File: src/rtl/coin_accumulator_pkg.sv
// Shared types and constants for the coin accumulator datapath:
// counter width and thresholds, the counter/segment types and the
// active-low 7-segment hex table {g,f,e,d,c,b,a}.
package coin_pkg;

    localparam int CNT_W         = 4;
    localparam int LIMIT         = 10;
    localparam int COIN_HI_VALUE = 5;

    typedef logic [CNT_W-1:0] coin_cnt_t;
    typedef logic [6:0]       seg7_t;

    localparam seg7_t SEG7_HEX [16] = '{
        7'b1000000, 7'b1111001, 7'b0100100, 7'b0110000,
        7'b0011001, 7'b0010010, 7'b0000010, 7'b1111000,
        7'b0000000, 7'b0010000, 7'b0001000, 7'b0000011,
        7'b1000110, 7'b0100001, 7'b0000110, 7'b0001110
    };

endpackage

File: src/rtl/coin_accumulator_if.sv
// Coin accumulator bus: raw coin sensor levels and clear in,
// running total, limit flag and display out.
interface coin_accumulator_if;
    import coin_pkg::*;

    logic      coin_100;
    logic      coin_500;
    logic      clear;
    coin_cnt_t total_coins;
    logic      coins_limit;
    seg7_t     total_coins_display;

    modport master (
        output coin_100, coin_500, clear,
        input  total_coins, coins_limit, total_coins_display
    );

    modport slave (
        input  coin_100, coin_500, clear,
        output total_coins, coins_limit, total_coins_display
    );

endinterface

File: src/rtl/coin_seg7_decoder.sv
// Combinational hex digit to active-low 7-segment decoder; shared with
// the change display.
module coin_seg7_decoder
    import coin_pkg::*;
(
    input  logic [3:0] digit,
    output seg7_t      seg
);

    // Table lookup of the segment pattern for the digit
    always_comb begin
        seg = SEG7_HEX[digit];
    end

endmodule

File: src/rtl/coin_accumulator.sv
// Coin accumulator: synchronises the two coin sensors, detects rising
// edges, keeps a saturating total in 100-unit steps, flags the purchase
// limit and drives the 7-segment display of the total.
// Optional build macro COIN_AUTO_CLEAR_EN: total clears itself the cycle
// after the limit is reached, making coins_limit a one-cycle pulse.
module coin_accumulator #(
    parameter int CNT_W         = coin_pkg::CNT_W,
    parameter int LIMIT         = coin_pkg::LIMIT,
    parameter int COIN_HI_VALUE = coin_pkg::COIN_HI_VALUE
) (
    input  logic               clock,
    input  logic               reset,
    coin_accumulator_if.slave  bus
);
    import coin_pkg::*;

    localparam int                 SUM_W   = CNT_W + 3;
    localparam logic [SUM_W-1:0]   SUM_MAX = SUM_W'({CNT_W{1'b1}});
    localparam logic [SUM_W-1:0]   HI_STEP = SUM_W'(COIN_HI_VALUE);
    localparam logic [CNT_W-1:0]   LIMIT_V = CNT_W'(LIMIT);

    logic             c100_s1_r, c100_s2_r, c100_p_r;
    logic             c500_s1_r, c500_s2_r, c500_p_r;
    logic [CNT_W-1:0] total_r;

    logic             ev100_s, ev500_s;
    logic             limit_s;
    logic             clear_eff_s;
    logic [SUM_W-1:0] sum_s;
    logic [CNT_W-1:0] total_next_s;
    seg7_t            seg_s;

    // Rising-edge events from the synchronised coin levels
    always_comb begin
        ev100_s = c100_s2_r & ~c100_p_r;
        ev500_s = c500_s2_r & ~c500_p_r;
    end

    // Limit compare and effective clear (optionally self-clearing at limit)
    always_comb begin
        limit_s = (total_r >= LIMIT_V);
`ifdef COIN_AUTO_CLEAR_EN
        clear_eff_s = bus.clear | limit_s;
`else
        clear_eff_s = bus.clear;
`endif
    end

    // Wide sum of this cycle's coin steps, saturated to the counter range
    always_comb begin
        sum_s = SUM_W'(total_r);
        if (ev100_s) begin
            sum_s = sum_s + SUM_W'(1'b1);
        end else begin
            sum_s = sum_s;
        end
        if (ev500_s) begin
            sum_s = sum_s + HI_STEP;
        end else begin
            sum_s = sum_s;
        end
        if (clear_eff_s) begin
            total_next_s = {CNT_W{1'b0}};
        end else if (sum_s > SUM_MAX) begin
            total_next_s = {CNT_W{1'b1}};
        end else begin
            total_next_s = sum_s[CNT_W-1:0];
        end
    end

    // Synchronisers, edge registers and running total
    always_ff @(posedge clock or negedge reset) begin
        if (!reset) begin
            c100_s1_r <= 1'b0;
            c100_s2_r <= 1'b0;
            c100_p_r  <= 1'b0;
            c500_s1_r <= 1'b0;
            c500_s2_r <= 1'b0;
            c500_p_r  <= 1'b0;
            total_r   <= {CNT_W{1'b0}};
        end else begin
            c100_s1_r <= bus.coin_100;
            c100_s2_r <= c100_s1_r;
            c100_p_r  <= c100_s2_r;
            c500_s1_r <= bus.coin_500;
            c500_s2_r <= c500_s1_r;
            c500_p_r  <= c500_s2_r;
            total_r   <= total_next_s;
        end
    end

    coin_seg7_decoder u_seg7 (
        .digit (4'(total_r)),
        .seg   (seg_s)
    );

    // Drive the bus outputs from the total and its derived views
    always_comb begin
        bus.total_coins         = coin_cnt_t'(total_r);
        bus.coins_limit         = limit_s;
        bus.total_coins_display = seg_s;
    end

endmodule

File: src/flat_wrapper.sv
// flat-port wrapper written by rule: the top's interface ports become plain ports
module coin_accumulator_flat import coin_pkg::*;
#(
    parameter int CNT_W         = coin_pkg::CNT_W,
    parameter int LIMIT         = coin_pkg::LIMIT,
    parameter int COIN_HI_VALUE = coin_pkg::COIN_HI_VALUE
)
  (clock, reset, bus_coin_100, bus_coin_500, bus_clear, bus_total_coins, bus_coins_limit, bus_total_coins_display);
  coin_accumulator_if bus_i ();
  input  logic clock;
  input  logic reset;
  input wire logic [$bits(bus_i.coin_100)-1:0] bus_coin_100;
  input wire logic [$bits(bus_i.coin_500)-1:0] bus_coin_500;
  input wire logic [$bits(bus_i.clear)-1:0] bus_clear;
  output wire logic [$bits(bus_i.total_coins)-1:0] bus_total_coins;
  output wire logic [$bits(bus_i.coins_limit)-1:0] bus_coins_limit;
  output wire logic [$bits(bus_i.total_coins_display)-1:0] bus_total_coins_display;
  assign bus_i.coin_100 = bus_coin_100;
  assign bus_i.coin_500 = bus_coin_500;
  assign bus_i.clear = bus_clear;
  assign bus_total_coins = bus_i.total_coins;
  assign bus_coins_limit = bus_i.coins_limit;
  assign bus_total_coins_display = bus_i.total_coins_display;
  coin_accumulator #(.CNT_W(CNT_W), .LIMIT(LIMIT), .COIN_HI_VALUE(COIN_HI_VALUE)) u_core (.clock(clock), .reset(reset), .bus(bus_i));
endmodule
File: config.mk
export PLATFORM = asap7
export DESIGN_NAME = coin_accumulator_flat
export DESIGN_NICKNAME = d
export VERILOG_FILES = /design/src/rtl/coin_accumulator_pkg.sv /design/src/rtl/coin_accumulator_if.sv /design/src/rtl/coin_seg7_decoder.sv /design/src/rtl/coin_accumulator.sv /design/src/flat_wrapper.sv
export SDC_FILE = /design/constraint.sdc
export NUM_CORES = 1
export LEC_CHECK = 0
export ABC_AREA = 1
export BUFFER_PORTS_ARGS = -buffer_cell BUFx2_ASAP7_75t_R
export CORE_UTILIZATION = 40
export CORNER = BC
export DETAILED_ROUTE_END_ITERATION = 8
export GPL_TIMING_DRIVEN = 0
export PLACE_DENSITY_LB_ADDON = 0.2
export RECOVER_POWER = 50
export SETUP_SLACK_MARGIN = 50.0
export SYNTH_ARGS = -nofsm -noshare
export SYNTH_HDL_FRONTEND = slang
export SYNTH_HIERARCHICAL = 1
export SYNTH_MINIMUM_KEEP_SIZE = 0
export SYNTH_SLANG_ARGS = --single-unit
File: constraint.sdc
# times in ps, capacitances in fF
create_clock -name clock -period 470 [get_ports clock]
set_input_delay 94 -clock clock [delete_from_list [all_inputs] [get_ports clock]]
set_output_delay 94 -clock clock [all_outputs]
set_load 1 [all_outputs]
==> impl_metrics.env, run 1 <==
export IMPL_power_share_clock_pct=25.5
export IMPL_maxSlewHeadroom_pct=86.1
export IMPL_min_period_ps=296
export IMPL_drt_iter0_drc=0
export IMPL_r2r_cells=6
export IMPL_synth_most_common_cell="NAND2x1"
export IMPL_synth_seq_cells=10
export IMPL_fmax_ghz=3.38
export IMPL_worstHoldStart="u_core/c100_s1_r"
export IMPL_cts_resized_gates=0
export IMPL_wl_per_cell_um=1.03
export IMPL_diodes=0
export IMPL_synthXorXnorAreaFrac_pct=5.50
export IMPL_final_setup_skew_ps=1.64
export IMPL_period_share_pct=62.9
export IMPL_io_pins=17
export IMPL_crit_type="flip-flop to primary output"
export IMPL_core_area_um2=29.5
export IMPL_drtAntennaViolNets=0
export IMPL_seq_area_um2=3.79
export IMPL_switching_share_pct=38.2
export IMPL_switchingPower_w=0.0000429
export IMPL_reg2reg_slack_ps=309
export IMPL_startpoint_type="flip-flop"
export IMPL_synth_simple_area_share_pct=28.1
export IMPL_vias=727
export IMPL_layout_drive_gt1_share_pct=41.7
export IMPL_cts_max_level=1
export IMPL_crit_required_ps=376
export IMPL_rsz0062_at_grt="no"
export IMPL_grt_max_degree=11
export IMPL_nets=122
export IMPL_synth_top_area_share_pct=31.1
export IMPL_fillers=171
export IMPL_p_per_area_nw_per_um2=7330
export IMPL_synth_cell_types=26
export IMPL_top_usage_layer="M3"
export IMPL_die_h_um=7.52
export IMPL_ys_top_cells_by_area="DFFASRHQNx1, NAND2x1, OAI21x1, AOI21x1, NAND2x2"
export IMPL_status="complete, no violations"
export IMPL_cts_made_buffers=3
export IMPL_cap_violations=0
export IMPL_dp_hpwl_um=148
export IMPL_cts_tree="built"
export IMPL_internal_power_w=0.0000693
export IMPL_synth_comb_area_leader="simple AND/OR/NAND/NOR gates"
export IMPL_slew_violations=0
export IMPL_hold_viol=0
export IMPL_end_kind="primary output"
export IMPL_hp_class="flip-flop to flip-flop"
export IMPL_cts_setup_buffers=0
export IMPL_combPwrFrac_pct=48.1
export IMPL_syn_area_per_cell_um2=0.142
export IMPL_die_w_um=7.52
export IMPL_synth_flop_cell="DFFASRHQNx1"
export IMPL_io_buffers=16
export IMPL_clock_path_buffers=2
export IMPL_arrival_ps=202
export IMPL_use_m4_pct=1.80
export IMPL_synth_cells=86
export IMPL_timing_hold_ws_ps=32.2
export IMPL_grt_m2_usage_pct=6.99
export IMPL_synthTopCellsByCount="NAND2x1, DFFASRHQNx1, INVx1"
export IMPL_yosysWarnings=34
export IMPL_vias_per_cell=4.69
export IMPL_grt_use_total_pct=3.82
export IMPL_clock_sinks=10
export IMPL_worstMarginPinSlew_ps=44.6
export IMPL_cp_max_fo=6
export IMPL_grt_pass1_vias=732
export IMPL_r2r_end="u_core/bus.total_coins[2]"
export IMPL_die_area_um2=56.6
export IMPL_syn_to_final_growth_pct=25.6
export IMPL_root_buffer="BUFx2"
export IMPL_setup_violations_final=0
export IMPL_synth_area_um2=12.2
export IMPL_power_total_w=0.000112
export IMPL_drc=0
export IMPL_yosys_area_share_adder_pct=1.67
export IMPL_gp_congestion=0.457
export IMPL_multi_input_area_um2=6.53
export IMPL_first_pass_iters=1
export IMPL_path_clk_slew_ps=14
export IMPL_wl_um=159
export IMPL_overflow=0
export IMPL_setup_tns_ps=0
export IMPL_clk_latency_ps=29
export IMPL_p_seq_share_pct=26.4
export IMPL_holdPathStages=1
export IMPL_ir_drop_v=0.00267
export IMPL_grt_pass1_wl_um=290
export IMPL_hold_path_end="u_core/c100_s2_r"
export IMPL_cts_hold_buffers=0
export IMPL_use_m3_pct=8.31
export IMPL_power_leakage_nw=8.59
export IMPL_synth_compound_area_share_pct=18.3
export IMPL_initial_utilization_pct=41.4
export IMPL_async_reset_ff_share_pct=100
export IMPL_rr_startpoint="u_core/bus.total_coins[1]"
export IMPL_ys_seq_area_share_pct=31.1
export IMPL_fp_row_count=20
export IMPL_yosys_area_top_type="DFFASRHQNx1"
==> power groups by stage <==
stage | combinational [W] | sequential [W] | clock [W]
2_1_floorplan | 0.0000440 | 0.0000299 | 0
3_3_place_gp | 0.0000544 | 0.0000301 | 0
3_5_place_dp | 0.0000547 | 0.0000302 | 0
4_1_cts | 0.0000547 | 0.0000296 | 0.0000289
5_1_grt | 0.0000568 | 0.0000297 | 0.0000302
6_report | 0.0000541 | 0.0000296 | 0.0000286
==> logic make-up (layout without fill, tap and decap cells) <==
logic type,Yosys count,in the layout
and+or+nand+nor,29,29
xor gates and xnor gates,4,4
adders and majority gates,1,1
buffers and inverters,21,41
DFF,10,10
AOI/OAI and AO/OA,20,20
other,1,10
==> cell type report <==
cell class | count | share of cell area [%]
Timing Repair Buffer | 16 | 7.61
Tap cell | 40 | 7.61
Inverter | 17 | 6.66
Sequential cell | 10 | 24.7
Tie cell | 10 | 2.85
Clock buffer | 4 | 2.57
Multi-Input combinational cell | 54 | 42.6
Buffer | 4 | 5.33
==> sequential cells by signal (all words and copies together), names as in the netlist <==
name,flops
u_core/c500_s1_r,1
u_core/c500_s2_r,1
u_core/c100_s1_r,1
u_core/c100_p_r,1
u_core/bus.total_coins,4
u_core/c100_s2_r,1
u_core/c500_p_r,1
==> metal layers <==
| layer | wire length [um] | part of all wire, % |
|---|---|---|
| M7 | 0 | 0 |
| M6 | 0 | 0 |
| M5 | 4 | 2.5 |
| M4 | 15 | 9.4 |
| M3 | 84 | 53 |
| M2 | 55 | 35 |
==> metrics by stage <==
step	worst slack (ps)	util, %	instance area [um^2]	cells
after CTS	174	52.0	15.3	155
after detailed placement	207	50.7	14.9	151
after global routing	166	52.0	15.3	155
after global placement	207	50.7	14.9	151
final	174	52.0	15.3	155
after floorplan	227	-	12.6	95
==> critical path, cell delays in order (launching register included) <==
cell	delay (ps)
DFFASRHQNx1	59
INVx1	26
BUFx12f	20
INVx8	6
NAND2x2	13
AOI21x1	11
NAND2x1	15
NAND2x2	6
BUFx2	14
==> how the worst max path moves through the flow <==
stage | startpoint | endpoint | slack [ps]
floorplan | u_core/bus.total_coins[1] | bus_total_coins_display[3] | 227
global placement | u_core/bus.total_coins[1] | bus_total_coins_display[3] | 207
detailed placement | u_core/bus.total_coins[0] | bus_total_coins_display[3] | 207
CTS | u_core/bus.total_coins[0] | bus_total_coins_display[3] | 174
global route | u_core/bus.total_coins[0] | bus_total_coins_display[3] | 166
finish | u_core/bus.total_coins[1] | bus_total_coins_display[3] | 174
==> layout by cell type, fill, tap and decap left out, types with 4 or more instances in the layout <==
cell type / Yosys / layout
NAND2x2: 4 / 4
DFFASRHQNx1: 10 / 10
BUFx2: 0 / 19
OAI21x1: 8 / 8
NAND2x1: 11 / 11
NOR2x2: 4 / 4
TIEHIx1: 1 / 10
AOI21x1: 7 / 7
INVx1: 10 / 10
Power figures use the tool's default switching activity.
==> inputs of run 2 (changes only) <==
clock period = 300 ps   (was 470 ps; I/O delays follow)
==> run 2 against run 1 <==
Effect of this change:
- critical path type unchanged
- register-to-register slack lost 170 ps
- highest routed layer unchanged
- combinational power grew 64%
- first-iteration DRC count unchanged
==> impl_metrics.env, run 2 (synthesis results as in run 1) <==
export IMPL_path_common_cell="NAND2x1"
export IMPL_rr_startpoint="u_core/bus.total_coins[0]"
export IMPL_final_cell_mix="BUFx2, NAND2x1, DFFASRHQNx1, TIEHIx1, INVx1"
export IMPL_top_usage_layer="M3"
export IMPL_io_buffers=16
export IMPL_slowest_stage="DFFASRHQNx1"
export IMPL_cts_made_buffers=3
export IMPL_fmax_ghz=4.15
export IMPL_crit_chain="INVx2, BUFx12f, XOR2x1, NAND2x1, NAND2x1, NAND2x2, BUFx2"
export IMPL_fp_row_count=20
export IMPL_multi_input_area_um2=6.53
export IMPL_nets=124
export IMPL_min_period_ps=241
export IMPL_p_per_area_nw_per_um2=11500
export IMPL_grt_max_degree=11
export IMPL_cts_tree="built"
export IMPL_core_area_um2=29.5
export IMPL_critPathTopFamily="buffers and inverters"
export IMPL_syn_to_final_growth_pct=27.1
export IMPL_overflow=0
export IMPL_slew_violations=0
export IMPL_grt_use_total_pct=3.92
export IMPL_r2r_end="u_core/bus.total_coins[2]"
export IMPL_period_share_pct=80.4
export IMPL_grt_pass1_vias=745
export IMPL_io_pins=17
export IMPL_hold_path_end="u_core/c100_s1_r"
export IMPL_grt_m2_usage_pct=7.12
export IMPL_initial_utilization_pct=41.4
export IMPL_die_w_um=7.52
export IMPL_first_pass_iters=1
export IMPL_drt_iter0_drc=0
export IMPL_die_area_um2=56.6
export IMPL_arrival_ps=181
export IMPL_crit_required_ps=240
export IMPL_die_h_um=7.52
export IMPL_maxSlewHeadroom_pct=87.6
export IMPL_setup_violations_final=0
export IMPL_dp_hpwl_um=148
export IMPL_power_leakage_nw=8.83
export IMPL_final_util_pct=52.7
export IMPL_drtAntennaViolNets=0
export IMPL_vias_per_cell=4.68
export IMPL_largest_reg_flops=4
export IMPL_wl_per_cell_um=1.04
export IMPL_worstMarginPinSlew_ps=39.8
export IMPL_drc=0
export IMPL_use_m4_pct=1.80
export IMPL_use_m3_pct=8.63
export IMPL_grt_pass1_wl_um=295
export IMPL_clk_latency_ps=29
export IMPL_max_stage_delay_ps=49
export IMPL_clock_path_buffers=2
export IMPL_final_setup_skew_ps=1.64
export IMPL_rsz0062_at_grt="no"
export IMPL_cap_violations=0
export IMPL_setup_tns_ps=0
export IMPL_r2r_cells=8
export IMPL_clock_sinks=10
export IMPL_layout_commonest_cell="BUFx2"
export IMPL_holdPathStages=1
export IMPL_cts_hold_buffers=0
export IMPL_ir_drop_v=0.00418
export IMPL_vias=735
export IMPL_wl_um=163
export IMPL_end_kind="primary output"
export IMPL_worstHoldStart="bus_coin_100"
export IMPL_fillers=170
export IMPL_startpoint_type="flip-flop"
export IMPL_gp_congestion=0.457
export IMPL_root_buffer="BUFx2"
export IMPL_diodes=0
export IMPL_status="complete, no violations"
export IMPL_seq_area_um2=3.79
export IMPL_hp_class="input pin to flip-flop"
export IMPL_cp_max_fo=9
export IMPL_cts_max_level=1
export IMPL_crit_type="flip-flop to primary output"
export IMPL_reg2reg_slack_ps=141
export IMPL_layout_drive_gt1_share_pct=43.6
export IMPL_hold_viol=0
export IMPL_path_clk_slew_ps=14
export IMPL_crit_buf_inv=3
## run 2: changes by cell type in the layout (fill, tap and decap cells not counted), sizes merged
cell  delta
BUF      +2
## run 2: metal layers
layer	up-vias	wire length (um)
M1	304	-
M2	394	56
M3	31	87
M4	6	15
M5	0	4
M6	0	0
M7	-	0
## run 2: area by class of cell
class / instances / share of cell area (%)
flip-flops and latches: 10 / 24.4
tie cells: 10 / 2.82
plain buffers: 4 / 5.26
clock buffers: 4 / 2.54
repair buffers: 18 / 8.65
inverters: 17 / 6.67
multi-input cells: 54 / 42.1
well taps: 40 / 7.52
## run 2: how the worst max path moves through the flow
| stage | cells after the start | end | startpoint |
|---|---|---|---|
| after floorplan | 7 | bus_total_coins_display[3] | u_core/bus.total_coins[1] |
| after global placement | 8 | bus_total_coins_display[3] | u_core/bus.total_coins[1] |
| after detailed placement | 8 | bus_total_coins_display[3] | u_core/bus.total_coins[0] |
| after CTS | 7 | bus_total_coins_display[3] | u_core/bus.total_coins[2] |
| after global routing | 7 | bus_total_coins_display[3] | u_core/bus.total_coins[2] |
| final | 7 | bus_total_coins_display[3] | u_core/bus.total_coins[2] |
## run 2: worst register-to-register path: stages, from the launching register on
cell and delay, ps:
DFFASRHQNx1 46, BUFx3 20, NOR2x2 11, INVx1 8
OAI21x1 13, NAND2x2 10, AOI21x1 13, OAI21x1 15
AOI21x1 12
## run 2: per-stage QoR
| step | worst slack [ps] | hold slack, ps | total power, W | instance area [um^2] | std cells |
|---|---|---|---|---|---|
| 2_1_floorplan | 91.3 | 30.8 | 0.000116 | 12.6 | 95 |
| 3_3_place_gp | 70.7 | 31.0 | 0.000132 | 14.9 | 151 |
| 3_5_place_dp | 70.9 | 32.6 | 0.000133 | 14.9 | 151 |
| 4_1_cts | 58.3 | 28.9 | 0.000180 | 15.5 | 157 |
| 5_1_grt | 51.2 | 27.5 | 0.000185 | 15.5 | 157 |
| 6_report | 58.9 | 29.1 | 0.000178 | 15.5 | 157 |
## run 2: power breakdown
part           leakage (nW)  switching (W)  internal, W
combinational          7.41      0.0000483    0.0000403
sequential             1.14     0.00000298    0.0000418
clock                 0.283      0.0000166    0.0000282
## run 2: timing repair
item | in CTS | in global routing
endpoints found under the setup margin | 6 | 0
resized for setup | 1 | 0
setup buffers | 2 | 0
hold endpoints to repair | 0 | 0
